Note: the PDK is modified. The flow below ran on IHP SG13G2 with a modified .lib file, in which the cells' delays, pin capacitances and power were randomly rescaled. The results are therefore not those of the original IHP SG13G2. The other PDK files (.lef, .gds, wire RC) are unchanged.

**src/rtl/rf_pulse_tx.sv**
```systemverilog
// RF pulse transmitter: sends an all-ones preamble followed by a payload, MSB first,
// as one fixed-width pulse per '1' bit period on a single registered line.
module rf_pulse_tx #(
    parameter int PERIOD_CYC = 10000,
    parameter int PULSE_OFS  = 5000,
    parameter int HIGH_CYC   = 1,
    parameter int PRE_BITS   = 8,
    parameter int PKT_BITS   = 64,
    parameter int GAP_CYC    = 8
) (
    input  logic                i_PCLK,
    input  logic                i_PRESET,
    input  logic                i_START,
    input  logic [PKT_BITS-1:0] i_PKT,
    input  logic                i_ABORT,
    output logic                o_RFOUT,
    output logic                o_BUSY,
    output logic                o_DONE,
    output logic [6:0]          o_BIT_IDX,
    output logic [1:0]          o_STATE
);

    localparam int CNT_W = (PERIOD_CYC > 1) ? $clog2(PERIOD_CYC) : 1;
    localparam int GAP_W = (GAP_CYC > 0) ? $clog2(GAP_CYC + 1) : 1;

    localparam logic [CNT_W-1:0] CNT_LAST  = CNT_W'(PERIOD_CYC - 1);
    localparam logic [CNT_W:0]   OFS_START = (CNT_W+1)'(PULSE_OFS);
    localparam logic [CNT_W:0]   OFS_END   = (CNT_W+1)'(PULSE_OFS + HIGH_CYC);
    localparam logic [GAP_W-1:0] GAP_LAST  = GAP_W'(GAP_CYC);
    localparam logic [6:0]       LAST_PRE  = 7'(PRE_BITS - 1);
    localparam logic [6:0]       LAST_BIT  = 7'(PRE_BITS + PKT_BITS - 1);

    localparam logic [1:0] S_IDLE = 2'd0;
    localparam logic [1:0] S_PRE  = 2'd1;
    localparam logic [1:0] S_DATA = 2'd2;
    localparam logic [1:0] S_GAP  = 2'd3;

    if (HIGH_CYC < 1 || PULSE_OFS + HIGH_CYC > PERIOD_CYC) begin : g_bad_cfg
        $error("rf_pulse_tx: pulse does not fit inside the bit period");
    end

    logic [1:0]          state_q, state_d;
    logic [CNT_W-1:0]    cnt_q, cnt_d;
    logic [GAP_W-1:0]    gap_q, gap_d;
    logic [6:0]          idx_q, idx_d;
    logic [PKT_BITS-1:0] sr_q, sr_d;
    logic                rf_q, rf_d;
    logic                busy_q, busy_d;
    logic                done_q, done_d;

    logic period_end;
    logic in_window;

    // cnt_q holds the cycle position inside the current bit period; the pulse is
    // registered, so rf_d asserted at position OFS appears on the line one edge later.
    assign period_end = (cnt_q == CNT_LAST);
    assign in_window  = ({1'b0, cnt_q} >= OFS_START) && ({1'b0, cnt_q} < OFS_END);

    always_comb begin
        state_d = state_q;
        cnt_d   = cnt_q;
        gap_d   = gap_q;
        idx_d   = idx_q;
        sr_d    = sr_q;
        busy_d  = busy_q;
        done_d  = 1'b0;
        rf_d    = 1'b0;

        case (state_q)
            S_IDLE: begin
                busy_d = 1'b0;
                if (i_START) begin
                    sr_d    = i_PKT;
                    busy_d  = 1'b1;
                    cnt_d   = '0;
                    gap_d   = '0;
                    idx_d   = '0;
                    state_d = S_PRE;
                end
            end

            S_PRE: begin
                rf_d  = in_window;
                cnt_d = period_end ? '0 : cnt_q + CNT_W'(1);
                if (period_end) begin
                    idx_d = idx_q + 7'd1;
                    if (idx_q == LAST_PRE) begin
                        state_d = S_DATA;
                    end
                end
            end

            S_DATA: begin
                rf_d  = sr_q[PKT_BITS-1] && in_window;
                cnt_d = period_end ? '0 : cnt_q + CNT_W'(1);
                if (period_end) begin
                    sr_d = {sr_q[PKT_BITS-2:0], 1'b0};
                    // The index stays on the last bit for the whole gap.
                    if (idx_q == LAST_BIT) begin
                        gap_d   = '0;
                        state_d = S_GAP;
                    end else begin
                        idx_d = idx_q + 7'd1;
                    end
                end
            end

            S_GAP: begin
                if (gap_q == GAP_LAST) begin
                    state_d = S_IDLE;
                    busy_d  = 1'b0;
                    done_d  = 1'b1;
                    idx_d   = '0;
                    gap_d   = '0;
                end else begin
                    gap_d = gap_q + GAP_W'(1);
                end
            end

            default: begin
                state_d = S_IDLE;
                busy_d  = 1'b0;
            end
        endcase

        // Abort drops the frame without a completion strobe; a pulse in flight is cut.
        if (state_q != S_IDLE && i_ABORT) begin
            state_d = S_IDLE;
            rf_d    = 1'b0;
            busy_d  = 1'b0;
            done_d  = 1'b0;
            cnt_d   = '0;
            gap_d   = '0;
            idx_d   = '0;
        end
    end

    always_ff @(posedge i_PCLK) begin
        if (i_PRESET) begin
            state_q <= S_IDLE;
            cnt_q   <= '0;
            gap_q   <= '0;
            idx_q   <= '0;
            sr_q    <= '0;
            rf_q    <= 1'b0;
            busy_q  <= 1'b0;
            done_q  <= 1'b0;
        end else begin
            state_q <= state_d;
            cnt_q   <= cnt_d;
            gap_q   <= gap_d;
            idx_q   <= idx_d;
            sr_q    <= sr_d;
            rf_q    <= rf_d;
            busy_q  <= busy_d;
            done_q  <= done_d;
        end
    end

    assign o_RFOUT   = rf_q;
    assign o_BUSY    = busy_q;
    assign o_DONE    = done_q;
    assign o_BIT_IDX = idx_q;
    assign o_STATE   = state_q;

    a_done_single : assert property (@(posedge i_PCLK) disable iff (i_PRESET)
        o_DONE |=> !o_DONE);
    a_done_not_busy : assert property (@(posedge i_PCLK) disable iff (i_PRESET)
        !(o_DONE && o_BUSY));

endmodule

```
**config.mk**
```make
export PLATFORM = ihp-sg13g2
export DESIGN_NAME = rf_pulse_tx
export DESIGN_NICKNAME = d
export VERILOG_FILES = /design/src/rtl/rf_pulse_tx.sv
export SDC_FILE = /design/constraint.sdc
export NUM_CORES = 1
export LEC_CHECK = 0
export BUFFER_PORTS_ARGS = -buffer_cell sg13g2_buf_2
export CAP_MARGIN = 20
export CORE_MARGIN = 35
export CORE_UTILIZATION = 35
export CTS_CLUSTER_SIZE = 8
export DETAILED_ROUTE_END_ITERATION = 16
export GPL_ROUTABILITY_DRIVEN = 0
export LIB_FILES = /design/modified/sg13g2_stdcell_typ_1p20V_25C.lib
export PLACE_DENSITY = 0.53
export RECOVER_POWER = 25
export SETUP_SLACK_MARGIN = 0.4
export SYNTH_ARGS = -nofsm -noshare
export SYNTH_HDL_FRONTEND = slang
export SYNTH_SLANG_ARGS = --single-unit
```
**constraint.sdc**
```tcl
create_clock -name i_PCLK -period 1.3 [get_ports i_PCLK]
set_input_delay 0.13 -clock i_PCLK [delete_from_list [all_inputs] [get_ports i_PCLK]]
set_output_delay 0.13 -clock i_PCLK [all_outputs]
set_load 0.01 [all_outputs]
```
**ihp-sg13g2_excerpts/config.mk**
```make
# Excerpt of ihp-sg13g2/config.mk
# A value set with ?= is a default, which the design's own settings replace.
export DONT_USE_CELLS += \
sg13g2_lgcp_1 \
sg13g2_sighold \
sg13g2_slgcp_1 \
sg13g2_dfrbp_2
export IO_PLACER_V ?= Metal2
export IO_PLACER_H ?= Metal3
export MIN_ROUTING_LAYER    ?= Metal2
export MAX_ROUTING_LAYER    ?= Metal5
```
**ihp-sg13g2_excerpts/tech.lef**
```lef
# Excerpt of ihp-sg13g2/lef/sg13g2_tech.lef
LAYER Metal2
  TYPE ROUTING ;
  DIRECTION VERTICAL ;
  PITCH 0.48 ;
  WIDTH 0.20 ;
END Metal2
LAYER Metal3
  TYPE ROUTING ;
  DIRECTION HORIZONTAL ;
  PITCH 0.42 ;
  WIDTH 0.20 ;
END Metal3
LAYER Metal4
  TYPE ROUTING ;
  DIRECTION VERTICAL ;
  PITCH 0.48 ;
  WIDTH 0.20 ;
END Metal4
LAYER Metal5
  TYPE ROUTING ;
  DIRECTION HORIZONTAL ;
  PITCH 0.42 ;
  WIDTH 0.20 ;
END Metal5
# Excerpt of ihp-sg13g2/lef/sg13g2_stdcell.lef
SITE CoreSite
  CLASS CORE ;
  SIZE 0.48 BY 3.78 ;
END CoreSite
```
**ihp-sg13g2_excerpts/setRC.tcl**
```tcl
# Excerpt of ihp-sg13g2/setRC.tcl
# kohm/um and pF/um, for estimates until the routed wires are extracted.
set_layer_rc -layer Metal2 -resistance 2.53519E-03 -capacitance 1.69121E-04
set_layer_rc -layer Metal3 -resistance 1.54329E-03 -capacitance 1.82832E-04
set_layer_rc -layer Metal4 -resistance 6.31424E-04 -capacitance 1.66454E-04
set_layer_rc -layer Metal5 -resistance 6.84051E-04 -capacitance 8.57431E-05
set_wire_rc -signal -resistance 2.07259E-03 -capacitance 1.73072E-04
set_wire_rc -clock -resistance 2.48603E-03 -capacitance 1.44812E-04
```
**ihp-sg13g2_excerpts/modified/cells.lib**
```liberty
/* modified .lib: these are not the original PDK's values */
/* An excerpt, not the whole library; the values are the modified ones that the flow read. It holds,
   for a selection of cell families, the type with the most total area after synthesis of the first
   run. Some cells of the worst setup path after synthesis of the first run are included. Delay
   tables are given for some arcs of that path, cut to the rows and columns near its slews and
   loads. Where several tables fit an arc's edges, the slowest sets its delay; tables that set no
   delay on this path are left out. The other tables are samples, cut to their first index points.
   Other cells, attributes and tables are omitted. */
/* /design/modified/sg13g2_stdcell_typ_1p20V_25C.lib (modified) */
library (sg13g2_stdcell_typ_1p20V_25C) {
  delay_model : table_lookup;
  capacitive_load_unit (1,pf);
  leakage_power_unit : "1pW";
  time_unit : "1ns";
  voltage_unit : "1V";
  nom_voltage : 1.2;
  power_lut_template (POWER_7x7ds1) {
    variable_1 : input_transition_time;
    variable_2 : total_output_net_capacitance;
  }
  lu_table_template (TIMING_DELAY_7x7ds1) {
    variable_1 : input_net_transition;
    variable_2 : total_output_net_capacitance;
  }
  power_lut_template (passive_POWER_7x1ds1) {
    variable_1 : input_transition_time;
  }
  cell (sg13g2_a21o_2) {
    area : 14.5152;
    pin (X) {
      direction : "output";
      function : "((A1*A2)+B1)";
      max_capacitance : 0.6;
      timing () {
        related_pin : "A2";
        timing_sense : positive_unate;
        timing_type : combinational;
        when : "!B1";
        cell_rise (TIMING_DELAY_7x7ds1) {
          index_1 ("0.0186, 0.0966, 0.174");
          index_2 ("0.001, 0.0468");
          values ( \
            "0.0873725, 0.162394", \
            "0.120431, 0.196033", \
            "0.14523, 0.222191" \
          );
        }
      }
    }
    pin (A1) {
      direction : "input";
      capacitance : 0.00376835;
    }
    pin (A2) {
      direction : "input";
      capacitance : 0.00376009;
    }
    pin (B1) {
      direction : "input";
      capacitance : 0.00357309;
    }
  }
  cell (sg13g2_a221oi_1) {
    area : 14.5152;
    cell_leakage_power : 75.7709;
    pin (Y) {
      direction : "output";
      function : "!((A1*A2)+(B1*B2)+C1)";
      max_capacitance : 0.3;
      internal_power () {
        related_pin : "C1";
        rise_power (POWER_7x7ds1) {
          index_1 ("0.0186, 0.0966");
          index_2 ("0.001, 0.0234");
          values ( \
            "0.00349054, 0.00378321", \
            "0.00335634, 0.00355937" \
          );
        }
      }
    }
    pin (A1) {
      direction : "input";
      capacitance : 0.00385652;
    }
    pin (A2) {
      direction : "input";
      capacitance : 0.00390321;
    }
    pin (B1) {
      direction : "input";
      capacitance : 0.00380189;
    }
    pin (B2) {
      direction : "input";
      capacitance : 0.00392677;
    }
    pin (C1) {
      direction : "input";
      capacitance : 0.00371267;
    }
  }
  cell (sg13g2_and2_1) {
    area : 9.072;
    cell_leakage_power : 89.4465;
    pin (X) {
      direction : "output";
      function : "(A*B)";
      max_capacitance : 0.3;
    }
    pin (A) {
      direction : "input";
      capacitance : 0.0031782;
    }
    pin (B) {
      direction : "input";
      capacitance : 0.00317015;
    }
  }
  cell (sg13g2_and4_2) {
    area : 16.3296;
    pin (X) {
      direction : "output";
      function : "(A*B*C*D)";
      max_capacitance : 0.6;
      timing () {
        related_pin : "C";
        timing_sense : positive_unate;
        timing_type : combinational;
        cell_rise (TIMING_DELAY_7x7ds1) {
          index_1 ("0.0186, 0.0966, 0.174");
          index_2 ("0.001, 0.0468");
          values ( \
            "0.167384, 0.268066", \
            "0.196965, 0.29839", \
            "0.220862, 0.323459" \
          );
        }
      }
    }
    pin (A) {
      direction : "input";
      capacitance : 0.00296709;
    }
    pin (B) {
      direction : "input";
      capacitance : 0.00311572;
    }
    pin (C) {
      direction : "input";
      capacitance : 0.00311299;
    }
    pin (D) {
      direction : "input";
      capacitance : 0.00312138;
    }
  }
  cell (sg13g2_buf_1) {
    area : 7.2576;
    cell_leakage_power : 44.1268;
    pin (X) {
      direction : "output";
      function : "A";
      max_capacitance : 0.3;
    }
    pin (A) {
      direction : "input";
      capacitance : 0.00262553;
    }
  }
  cell (sg13g2_buf_8) {
    area : 23.5872;
    pin (X) {
      direction : "output";
      function : "A";
      max_capacitance : 2.4;
      timing () {
        related_pin : "A";
        timing_sense : positive_unate;
        timing_type : combinational;
        cell_rise (TIMING_DELAY_7x7ds1) {
          index_1 ("0.0186, 0.0966");
          index_2 ("0.001, 0.1872");
          values ( \
            "0.0486072, 0.111979", \
            "0.0815003, 0.145895" \
          );
        }
      }
    }
    pin (A) {
      direction : "input";
      capacitance : 0.0099363;
    }
  }
  cell (sg13g2_dfrbpq_1) {
    area : 48.9888;
    cell_leakage_power : 367.572;
    pin (Q) {
      direction : "output";
      function : "IQ";
      max_capacitance : 0.3;
      timing () {
        related_pin : "CLK";
        timing_sense : non_unate;
        timing_type : rising_edge;
        cell_rise (TIMING_DELAY_7x7ds1) {
          index_1 ("0.0186, 0.0966");
          index_2 ("0.001, 0.0234");
          values ( \
            "0.12036, 0.170598", \
            "0.14929, 0.199971" \
          );
        }
      }
    }
    pin (CLK) {
      direction : "input";
      capacitance : 0.00274198;
      internal_power () {
        rise_power (passive_POWER_7x1ds1) {
          index_1 ("0.0186, 0.0966");
          values ( \
            "0.0104945, 0.0101275" \
          );
        }
      }
    }
    pin (D) {
      direction : "input";
      capacitance : 0.00140542;
    }
    pin (RESET_B) {
      direction : "input";
      capacitance : 0.00503579;
    }
    ff (IQ,IQN) {
      clear : "RESET_B'";
      clocked_on : "CLK";
      next_state : "D";
    }
  }
  cell (sg13g2_inv_1) {
    area : 5.4432;
    cell_leakage_power : 37.1719;
    pin (Y) {
      direction : "output";
      function : "!(A)";
      max_capacitance : 0.3;
      timing () {
        related_pin : "A";
        timing_sense : negative_unate;
        timing_type : combinational;
        cell_rise (TIMING_DELAY_7x7ds1) {
          index_1 ("0.0186, 0.0966");
          index_2 ("0.001, 0.0234");
          values ( \
            "0.0135727, 0.056032", \
            "0.02629, 0.0840701" \
          );
        }
      }
    }
    pin (A) {
      direction : "input";
      capacitance : 0.0025807;
    }
  }
  cell (sg13g2_mux2_1) {
    area : 18.144;
    cell_leakage_power : 204.461;
    pin (X) {
      direction : "output";
      function : "(!S*A0)+(S*A1)";
      max_capacitance : 0.3;
      timing () {
        related_pin : "S";
        timing_sense : negative_unate;
        timing_type : combinational;
        when : "(A0 * !A1)";
        cell_fall (TIMING_DELAY_7x7ds1) {
          index_1 ("0.0186, 0.0966, 0.174");
          index_2 ("0.001, 0.0234");
          values ( \
            "0.156626, 0.231293", \
            "0.194351, 0.268937", \
            "0.218391, 0.292843" \
          );
        }
      }
    }
    pin (A0) {
      direction : "input";
      capacitance : 0.00275274;
    }
    pin (A1) {
      direction : "input";
      capacitance : 0.00285576;
    }
    pin (S) {
      direction : "input";
      capacitance : 0.00499981;
    }
  }
  cell (sg13g2_nand3_1) {
    area : 9.072;
    cell_leakage_power : 44.4642;
    pin (Y) {
      direction : "output";
      function : "!(A*B*C)";
      max_capacitance : 0.3;
      timing () {
        related_pin : "A";
        timing_sense : negative_unate;
        timing_type : combinational;
        cell_rise (TIMING_DELAY_7x7ds1) {
          index_1 ("0.0186, 0.0966, 0.174");
          index_2 ("0.001, 0.0234");
          values ( \
            "0.0240815, 0.084024", \
            "0.0463365, 0.124426", \
            "0.0573799, 0.156532" \
          );
        }
      }
    }
    pin (A) {
      direction : "input";
      capacitance : 0.00308135;
    }
    pin (B) {
      direction : "input";
      capacitance : 0.00322015;
    }
    pin (C) {
      direction : "input";
      capacitance : 0.00318771;
    }
  }
  cell (sg13g2_nor3_1) {
    area : 9.072;
    cell_leakage_power : 42.7878;
    pin (Y) {
      direction : "output";
      function : "!(A+B+C)";
      max_capacitance : 0.3;
      timing () {
        related_pin : "A";
        timing_sense : negative_unate;
        timing_type : combinational;
        cell_rise (TIMING_DELAY_7x7ds1) {
          index_1 ("0.0186, 0.0966, 0.174");
          index_2 ("0.001, 0.0234");
          values ( \
            "0.0514336, 0.184653", \
            "0.0685678, 0.202999", \
            "0.0789736, 0.217538" \
          );
        }
      }
      internal_power () {
        related_pin : "C";
        rise_power (POWER_7x7ds1) {
          index_1 ("0.0186, 0.0966, 0.174");
          index_2 ("0.001, 0.0234, 0.039");
          values ( \
            "0.00283761, 0.00314975, 0.00314361", \
            "0.00270866, 0.00294482, 0.00295922", \
            "0.00282116, 0.00289155, 0.00290651" \
          );
        }
      }
    }
    pin (A) {
      direction : "input";
      capacitance : 0.00280021;
    }
    pin (B) {
      direction : "input";
      capacitance : 0.0028107;
    }
    pin (C) {
      direction : "input";
      capacitance : 0.00269585;
    }
  }
  cell (sg13g2_o21ai_1) {
    area : 9.072;
    cell_leakage_power : 97.5128;
    pin (Y) {
      direction : "output";
      function : "!((A1+A2)*B1)";
      max_capacitance : 0.3;
      timing () {
        related_pin : "A1";
        timing_sense : negative_unate;
        timing_type : combinational;
        cell_rise (TIMING_DELAY_7x7ds1) {
          index_1 ("0.0186, 0.0966, 0.174");
          index_2 ("0.001, 0.0234");
          values ( \
            "0.0454522, 0.152066", \
            "0.0648368, 0.174102", \
            "0.0774411, 0.19296" \
          );
        }
      }
    }
    pin (A1) {
      direction : "input";
      capacitance : 0.00289953;
    }
    pin (A2) {
      direction : "input";
      capacitance : 0.00287292;
    }
    pin (B1) {
      direction : "input";
      capacitance : 0.00276028;
    }
  }
  cell (sg13g2_or3_1) {
    area : 12.7008;
    cell_leakage_power : 69.4961;
    pin (X) {
      direction : "output";
      function : "(A+B+C)";
      max_capacitance : 0.3;
      timing () {
        related_pin : "A";
        timing_sense : positive_unate;
        timing_type : combinational;
        cell_rise (TIMING_DELAY_7x7ds1) {
          index_1 ("0.0186, 0.0966");
          index_2 ("0.001, 0.0234, 0.039");
          values ( \
            "0.0406705, 0.0832841, 0.110821", \
            "0.0664285, 0.109291, 0.136803" \
          );
        }
      }
    }
    pin (A) {
      direction : "input";
      capacitance : 0.00259423;
    }
    pin (B) {
      direction : "input";
      capacitance : 0.00252763;
    }
    pin (C) {
      direction : "input";
      capacitance : 0.00240308;
    }
  }
  cell (sg13g2_tiehi) {
    area : 7.2576;
    cell_leakage_power : 31.9364;
    pin (L_HI) {
      direction : "output";
      function : "1";
    }
  }
  cell (sg13g2_xor2_1) {
    area : 14.5152;
    cell_leakage_power : 107.194;
    pin (X) {
      direction : "output";
      function : "(A^B)";
      max_capacitance : 0.3;
      timing () {
        related_pin : "A";
        timing_sense : non_unate;
        timing_type : combinational;
        cell_rise (TIMING_DELAY_7x7ds1) {
          index_1 ("0.0186, 0.0966, 0.174");
          index_2 ("0.001, 0.0234, 0.039");
          values ( \
            "0.062837, 0.204014, 0.300705", \
            "0.0934534, 0.239431, 0.336437", \
            "0.11219, 0.269244, 0.367062" \
          );
        }
      }
    }
    pin (A) {
      direction : "input";
      capacitance : 0.00677942;
    }
    pin (B) {
      direction : "input";
      capacitance : 0.00606002;
    }
  }
}
```
Results with the modified .lib:
* Cells and area after synthesis of the first run, for the excerpt's cell types
** Instances and area
- dfrbpq_1 :: count 94, area of all instances 4604.9 um2
- nor3_1 :: count 136, area of all instances 1233.8 um2
- a221oi_1 :: count 63, area of all instances 914.5 um2
- and2_1 :: count 77, area of all instances 698.5 um2
- buf_1 :: count 45, area of all instances 326.6 um2
- nand3_1 :: count 17, area of all instances 154.2 um2
- buf_8 :: count 5, area of all instances 117.9 um2
- o21ai_1 :: count 13, area of all instances 117.9 um2
- mux2_1 :: count 4, area of all instances 72.6 um2
- xor2_1 :: count 5, area of all instances 72.6 um2
- inv_1 :: count 7, area of all instances 38.1 um2
- or3_1 :: count 2, area of all instances 25.4 um2
- and4_2 :: count 1, area of all instances 16.3 um2
- a21o_2 :: count 1, area of all instances 14.5 um2
- tiehi :: count 1, area of all instances 7.3 um2
- types not in the excerpt (19) :: count 130, area of all instances 1284.5 um2
- all cells :: count 601, area of all instances 9699.7 um2

* Cell delays on the worst setup path before layout of the first run
OpenSTA, ideal clock, no wires.
** Start of the path
- Path type :: register to register
- Launch clock arrival :: 0.0000 ns
** Arcs
- dfrbpq_1 :: timing arc CLK -> Q, edge in and out rise -> rise, input transition 0.0000 ns, load 0.0224 pF, cell delay 0.1614 ns, output arrival 0.1614 ns
- and4_2 :: timing arc C -> X, edge in and out rise -> rise, input transition 0.0765 ns, load 0.0137 pF, cell delay 0.2173 ns, output arrival 0.3787 ns
- and4_1 :: timing arc C -> X, edge in and out rise -> rise, input transition 0.0643 ns, load 0.0101 pF, cell delay 0.1899 ns, output arrival 0.5686 ns
- buf_8 :: timing arc A -> X, edge in and out rise -> rise, input transition 0.0673 ns, load 0.0250 pF, cell delay 0.0774 ns, output arrival 0.6460 ns
- a21o_2 :: timing arc A2 -> X, edge in and out rise -> rise, input transition 0.0245 ns, load 0.0188 pF, cell delay 0.1191 ns, output arrival 0.7651 ns
- and4_1 :: timing arc B -> X, edge in and out rise -> rise, input transition 0.0542 ns, load 0.0050 pF, cell delay 0.1592 ns, output arrival 0.9243 ns
- mux2_1 :: timing arc S -> X, edge in and out rise -> fall, input transition 0.0485 ns, load 0.0014 pF, cell delay 0.1725 ns, output arrival 1.0968 ns
** At the end point
- Arrival time :: 1.0968 ns
- Required time :: 1.2052 ns
- Setup slack :: 0.1085 ns

Results with the modified .lib:
==> key figures, run 1 <==
Die
  – Core Box Area: 27000 um2
  – Row Count: 43
  – Area of the die: 55900 um2
  – IO Pins: 80
  – Floorplan die width: 236 um
  – DIE HEIGHT: 236 um
  – Initial cell density of the core: 35.9%
  – N_taps: 0

Synth
  – Cell with the most instances after synthesis: sg13g2_nor3_1
  – Average size of a mapped cell: 16.1 um2
  – Gate count of the mapped netlist: 601
  – Number of synthesized register bits: 94
  – Yosys synthesis warning count: 1
  – Synth top area cells: sg13g2_dfrbpq_1, sg13g2_nor3_1, sg13g2_a221oi_1
  – Sequential fraction of the synthesis area: 47.5%
  – Synth top area share: 47.5%
  – Most area-hungry cell type in the Yosys netlist: sg13g2_dfrbpq_1
  – Synthesized cell area: 9700 um2
  – Netlist cell types: 34
  – Leading post-synthesis cells by instance count: sg13g2_nor3_1, sg13g2_dfrbpq_1, sg13g2_and2_1
  – Synth Flop Type: sg13g2_dfrbpq_1

Timing
  – Sum of negative setup slack: 0 ns
  – Transition time of the tightest slew-check pin: 0.212 ns
  – Final number of hold-violating endpoints: 0
  – Max transition margin: 91.6%
  – Fin crit share: 90.1%
  – Fmax: 854 MHz
  – Final setup viols: 0
  – Shortest clock period the worst path allows after layout: 1.17 ns
  – Total count of max-transition violations in the final report: 0
  – Setup slack after layout: 0.129 ns
  – Unrepaired setup endpoints after global routing: yes
  – Max-fanout violation count: 1
  – Setup clock skew after layout: 0.00367 ns

Worst setup path
  – Family with the most delay on the worst path: simple AND/OR/NAND/NOR gates
  – WP data required: 1.48 ns
  – Slowest stage cell, crit path: sg13g2_and4_2
  – Maximum fanout along the worst path: 4
  – Cells along the critical path: and4_2 > and4_2 > buf_2 > a21o_2 > and4_1 > mux2_1
  – Crit start category: register
  – Crit Path Class: register to register
  – Worst path arrival time: 1.35 ns
  – Delay of the slowest critical-path stage: 0.19 ns
  – Buffers plus inverters on the worst setup path: 1
  – Kind of capture point of the worst setup path: register
  – Cell seen most often among critical-path stages: sg13g2_and4_2

Power and ir drop
  – Final total power: 7.27 mW
  – Total leakage power: 519 nW
  – Power per cell area: 565 nW/um2
  – Peak supply drop: 0.0107 V

Routing
  – DRC violation count after routing: 0
  – Via/cell ratio: 5.92
  – WL per Instance: 25.9 um
  – Drt initial violations: 197
  – Total wire length after detailed routing: 22.3 mm
  – Number of iterations in the first detailed-routing pass: 4
  – ANT nets after route: 0
  – Via count: 5114

Global route
  – Wire length of the first global-routing pass: 34.6 mm
  – Number of antenna violations at the first check in global routing: 0
  – Total congestion overflow after global routing: 0
  – Total routing resource utilization after global routing: 5.38%
  – Vias in the first global route: 5310
  – Pin count of the biggest net entering global routing: 17

Final layout
  – Design Area, Final: 12900 um2
  – Share of final-layout standard cells stronger than drive strength 1: 19.4%
  – Syn-to-layout area delta: 32.7%
  – Number of inserted filler cells in the final layout: 1650
  – Count of nets after finishing: 919
  – Number of antenna repair diodes: 0

Clock tree
  – Number of buffers created by CTS: 17
  – Clock Latency Late Sink: 0.28 ns
  – Buffer levels on the longest clock path: 2
  – Clock Sinks: 94
  – Number of H-tree levels: 4
  – CTS tree: done
  – Clock transition at the register clock pins on the worst setup and hold paths after CTS: 0.03 ns
  – CTS root buf: sg13g2_buf_8

Placement
  – Post-place setup slack: 0.0306 ns
  – Input/output buffers: 79
  – Detailed Place HPWL: 17.2 mm
  – Placed Area: 11400 um2

Run status
  – Run status: finished with violations
  – Violations in the final reports: fanout limit

Job
  – Count of max-cap constraint violations: 0

Min path
  – Classification of the worst-slack hold path: input port to register
layout make-up:
type	count	area, um2	area share [%]
Clock buffer	19	767	5.96
Multi-Input combinational cell	431	4490	34.9
Timing Repair Buffer	206	2210	17.2
Clock inverter	13	70.8	0.550
Sequential cell	94	4610	35.8
Inverter	7	38.1	0.296
Tie cell	94	682	5.30
cell usage in the layout, fill, tap and decap left out, types with 7 or more instances in the layout:
cell	n
sg13g2_tiehi	94
sg13g2_and2_1	73
sg13g2_and3_1	8
sg13g2_buf_16	23
sg13g2_dfrbpq_1	89
sg13g2_o21ai_1	13
sg13g2_nor2_1	19
sg13g2_inv_1	20
sg13g2_buf_2	95
sg13g2_nand2_1	8
sg13g2_nand4_1	13
sg13g2_buf_1	85
sg13g2_a21oi_1	18
sg13g2_buf_4	7
sg13g2_a221oi_1	63
sg13g2_buf_8	15
sg13g2_nand3_1	17
sg13g2_nor3_1	135
flip-flops by register name, summed over array words and instances, names as in the netlist:
signal,count
sr_q,64
o_BIT_IDX,7
o_RFOUT,1
o_DONE,1
cnt_q,14
o_STATE,2
gap_q,4
o_BUSY,1
worst register-to-register path, stage delays in order, from the launching register on:
cell,delay (ns)
sg13g2_dfrbpq_2,0.14
sg13g2_and4_2,0.19
sg13g2_and4_2,0.19
sg13g2_buf_2,0.08
sg13g2_a21o_2,0.13
sg13g2_and4_1,0.17
sg13g2_mux2_1,0.18
through the flow:
| stage | util [%] | hold WS [ns] | instances |
|---|---|---|---|
| floorplan | - | 0.219 | 694 |
| global placement | 42.3 | 0.243 | 801 |
| detailed placement | 42.3 | 0.243 | 801 |
| CTS | 46.8 | 0.0198 | 855 |
| global route | 47.7 | 0.0281 | 864 |
| finish | 47.7 | 0.0406 | 864 |
cell families after synthesis:
group	share of synthesized area, %
buffers and inverters	6.72
multiplexers	0.748
AO/OA/AOI/OAI	13.7
other	0.0748
XOR/XNOR	1.05
AND/OR/NAND/NOR	30.2
flip-flops	47.5
timing repair:
item | in CTS | in global routing
hold endpoints to repair | 0 | 0
pin swaps | 19 | 18
hold buffers | 0 | 0
gates resized for setup | 27 | 38
setup buffers | 22 | 9
endpoints found under the setup margin | 90 | 91
power breakdown:
part	internal (mW)	total [mW]	switching, mW
clock	1.61	2.60	0.986
sequential	3.96	4.04	0.0803
combinational	0.250	0.630	0.380
final timing paths:
path                            startpoint           end  slack (ns)  cells past startpoint
worst max-delay path              cnt_q[0]  o_BIT_IDX[1]        0.13                      6
worst max register to register    cnt_q[0]  o_BIT_IDX[1]        0.13                      6
worst min-delay path              i_PRESET       sr_q[3]        0.04                      2
worst min register to register   cnt_q[12]     cnt_q[12]        0.24                      2
layer usage:
layer   routed length [um]  part of all wire (%)  track usage, %  up-vias
Metal1                   -                     -               -     2710
Metal2               12000                    54            13.3     2326
Metal3               10100                    45            8.68       78
Metal4                 312                   1.4               0        0
Metal5                   0                     0               0        -
Note: power is estimated with default switching activity, not from simulation.
==> run 2: changes to the inputs <==
--- a/config.mk
+++ b/config.mk
@@ -8,14 +8,15 @@
 export BUFFER_PORTS_ARGS = -buffer_cell sg13g2_buf_2
 export CAP_MARGIN = 20
 export CORE_MARGIN = 35
-export CORE_UTILIZATION = 35
+export CORE_UTILIZATION = 41
 export CTS_CLUSTER_SIZE = 8
 export DETAILED_ROUTE_END_ITERATION = 16
 export GPL_ROUTABILITY_DRIVEN = 0
 export LIB_FILES = /design/modified/sg13g2_stdcell_typ_1p20V_25C.lib
-export PLACE_DENSITY = 0.53
+export PLACE_DENSITY = 0.61
 export RECOVER_POWER = 25
 export SETUP_SLACK_MARGIN = 0.4
 export SYNTH_ARGS = -nofsm -noshare
 export SYNTH_HDL_FRONTEND = slang
 export SYNTH_SLANG_ARGS = --single-unit
+export TNS_END_PERCENT = 5
Results with the modified .lib:
==> run 2 against run 1 <==
The run still ends with fanout limit unresolved. Clock power is 2% lower. Setup slack worse by 0.070 ns. Register-to-register slack got worse by 0.07 ns. Flip-flop and latch count stayed put. Via count stayed put. Routed wire length down 3.5%. Critical path type unchanged.
==> key figures, run 2 (same netlist as run 1, synthesis figures left out) <==
Run status
  – Run status: finished with violations (unchanged)
  – Violations in the final reports: fanout limit (unchanged)

Global route
  – Total congestion overflow after global routing: 0 (unchanged)
  – Pin count of the biggest net entering global routing: 17 (unchanged)
  – Vias in the first global route: 5220 (was 5310)
  – Number of antenna violations at the first check in global routing: 0 (unchanged)
  – Wire length of the first global-routing pass: 33.1 mm (was 34.6 mm)
  – Total routing resource utilization after global routing: 5.59% (was 5.38%)

Die
  – Floorplan die width: 224 um (was 236 um)
  – Core Box Area: 22600 um2 (was 27000 um2)
  – DIE HEIGHT: 224 um (was 236 um)
  – Area of the die: 50100 um2 (was 55900 um2)
  – Row Count: 39 (was 43)
  – IO Pins: 80 (unchanged)
  – N_taps: 0 (unchanged)
  – Initial cell density of the core: 42.8% (was 35.9%)

Final layout
  – Filler-free cell count of the finished design: 843 (was 864)
  – Syn-to-layout area delta: 27.3% (was 32.7%)
  – Most frequent cells in the layout: sg13g2_nor3_1, sg13g2_tiehi, sg13g2_dfrbpq_1 (was sg13g2_nor3_1, sg13g2_buf_2, sg13g2_tiehi)
  – Post-layout utilization of the core: 54.5% (was 47.7%)
  – Most common cell after layout, fill and taps aside: sg13g2_nor3_1 (unchanged)
  – Most flops, register: sr_q (unchanged)
  – Count of nets after finishing: 898 (was 919)
  – Number of flip-flops in the largest register: 64 (unchanged)
  – Share of final-layout standard cells stronger than drive strength 1: 15.7% (was 19.4%)
  – Number of antenna repair diodes: 0 (unchanged)

Worst setup path
  – Kind of capture point of the worst setup path: register (unchanged)
  – Delay of the slowest critical-path stage: 0.20 ns (was 0.19 ns)
  – WP data required: 1.48 ns (about the same)
  – Cells along the critical path: and4_2 > and4_2 > buf_1 > a21o_2 > and4_1 > mux2_1 (was and4_2 > and4_2 > buf_2 > a21o_2 > and4_1 > mux2_1)
  – Worst-case reg-to-reg path depth: 6 (unchanged)
  – Maximum fanout along the worst path: 6 (was 4)
  – Flop-to-flop setup slack: 0.06 ns (was 0.13 ns)
  – Crit start category: register (unchanged)
  – Slowest stage cell, crit path: sg13g2_and4_2 (unchanged)
  – Worst path arrival time: 1.42 ns (was 1.35 ns)
  – Crit Path Class: register to register (unchanged)
  – Crit path from: cnt_q[2] (was cnt_q[0])
  – End of the worst register-to-register path: o_BIT_IDX[1] (unchanged)
  – Cell seen most often among critical-path stages: sg13g2_and4_2 (unchanged)
  – Startpoint of the most critical register-to-register path: cnt_q[2] (was cnt_q[0])

Timing
  – Setup clock skew after layout: 0.00436 ns (was 0.00367 ns)
  – Shortest clock period the worst path allows after layout: 1.24 ns (was 1.17 ns)
  – Final setup viols: 0 (unchanged)
  – Hold slack final: 0.0198 ns (was 0.0406 ns)
  – Max transition margin: 88.7% (was 91.6%)
  – Total count of max-transition violations in the final report: 0 (unchanged)
  – Fin crit share: 95.5% (was 90.1%)
  – Unrepaired setup endpoints after global routing: yes (unchanged)
  – Transition time of the tightest slew-check pin: 0.282 ns (was 0.212 ns)
  – Fmax: 806 MHz (was 854 MHz)
  – Max-fanout violation count: 1 (unchanged)
  – Final number of hold-violating endpoints: 0 (unchanged)
  – Sum of negative setup slack: 0 ns (unchanged)

Routing
  – Metal4 WL post-DR: 430 um (was 312 um)
  – Wire length on Metal3: 9.77 mm (was 10.1 mm)
  – ANT nets after route: 0 (unchanged)
  – Number of iterations in the first detailed-routing pass: 5 (was 4)
  – Total wire length after detailed routing: 21.6 mm (was 22.3 mm)
  – DRC violation count after routing: 0 (unchanged)
  – Via count: 5114 (unchanged)
  – Via/cell ratio: 6.07 (was 5.92)
  – Metal2 routed wirelength after detailed routing: 11.4 mm (was 12.0 mm)
  – WL per Instance: 25.6 um (was 25.9 um)
  – Drt initial violations: 220 (was 197)

Placement
  – DP Cell Count: 802 (was 801)
  – Input/output buffers: 79 (unchanged)
  – Detailed Place HPWL: 16.7 mm (was 17.2 mm)

Job
  – Count of max-cap constraint violations: 0 (unchanged)

Clock tree
  – Number of hold-repair buffers added at the cts stage: 0 (unchanged)
  – Clock transition at the register clock pins on the worst setup and hold paths after CTS: 0.03 ns (about the same)
  – Buffer levels on the longest clock path: 2 (unchanged)
  – Number of buffers created by CTS: 17 (unchanged)
  – Clock Sinks: 94 (unchanged)
  – CTS tree: done (unchanged)
  – Number of H-tree levels: 4 (unchanged)
  – Clock Latency Late Sink: 0.28 ns (about the same)
  – CTS root buf: sg13g2_buf_8 (unchanged)

Min path
  – Hold Path Cell Cnt: 2 (unchanged)
  – Classification of the worst-slack hold path: input port to register (unchanged)
  – Hold endpoint: sr_q[62] (was sr_q[3])
  – Source of the worst hold timing path: i_PRESET (unchanged)

Power and ir drop
  – Total leakage power: 387 nW (was 519 nW)
  – Peak supply drop: 0.00399 V (was 0.0107 V)
  – Power per cell area: 585 nW/um2 (was 565 nW/um2)
run 2: cell type report:
| type | instances | area [um2] |
|---|---|---|
| clock buffer | 19 | 767 |
| clock inverter | 13 | 70.8 |
| fill | 1316 | 10300 |
| inverter | 7 | 38.1 |
| multi-input combinational | 431 | 4440 |
| sequential | 94 | 4610 |
| tie | 94 | 682 |
| timing repair buffer | 185 | 1730 |
run 2: power by group:
| part | switching, mW | total [mW] | internal, mW |
|---|---|---|---|
| registers | 0.0754 | 4.04 | 3.96 |
| logic | 0.377 | 0.617 | 0.241 |
| clock network | 0.954 | 2.56 | 1.61 |
run 2: per-layer routing:
metal	vias to the layer above	track usage (%)	share of wire (%)
Metal3	105	9.20	45
Metal2	2334	13.6	53
Metal5	-	0	0.023
Metal4	2	0	2.0
Metal1	2673	-	-
run 2: repair_timing:
item | 4_1_cts | 5_1_grt
setup buffers | 8 | 1
pin swaps | 7 | 3
endpoints found under the hold margin | 0 | 0
gates resized for setup | 13 | 2
setup endpoints to repair | 91 | 93
run 2: critical path: cells and delay by family (launching register included):
kind	cells	cell delay [ns]
muxes	1	0.18
AOI/OAI and AO/OA	1	0.15
and+or+nand+nor	3	0.57
DFF	1	0.14
buffers and inverters	1	0.11
run 2: stage by stage:
stage	area (um2)	setup slack [ns]	power [mW]
6_report	12300	0.0587	7.22
5_1_grt	12300	0.0366	7.47
4_1_cts	12400	0.0744	7.28
3_5_place_dp	11400	0.0276	4.68
3_3_place_gp	11400	0.0399	4.66
2_1_floorplan	10400	0.159	4.45
run 2: how the worst max path moves through the flow:
stage                               to  slack, ns  cells after the start
after CTS                     sr_q[53]       0.07                      8
after global routing      o_BIT_IDX[1]       0.04                      6
after global placement        sr_q[19]       0.04                      8
after floorplan               sr_q[35]       0.16                      9
after detailed placement      sr_q[19]       0.03                      8
final                     o_BIT_IDX[1]       0.06                      6
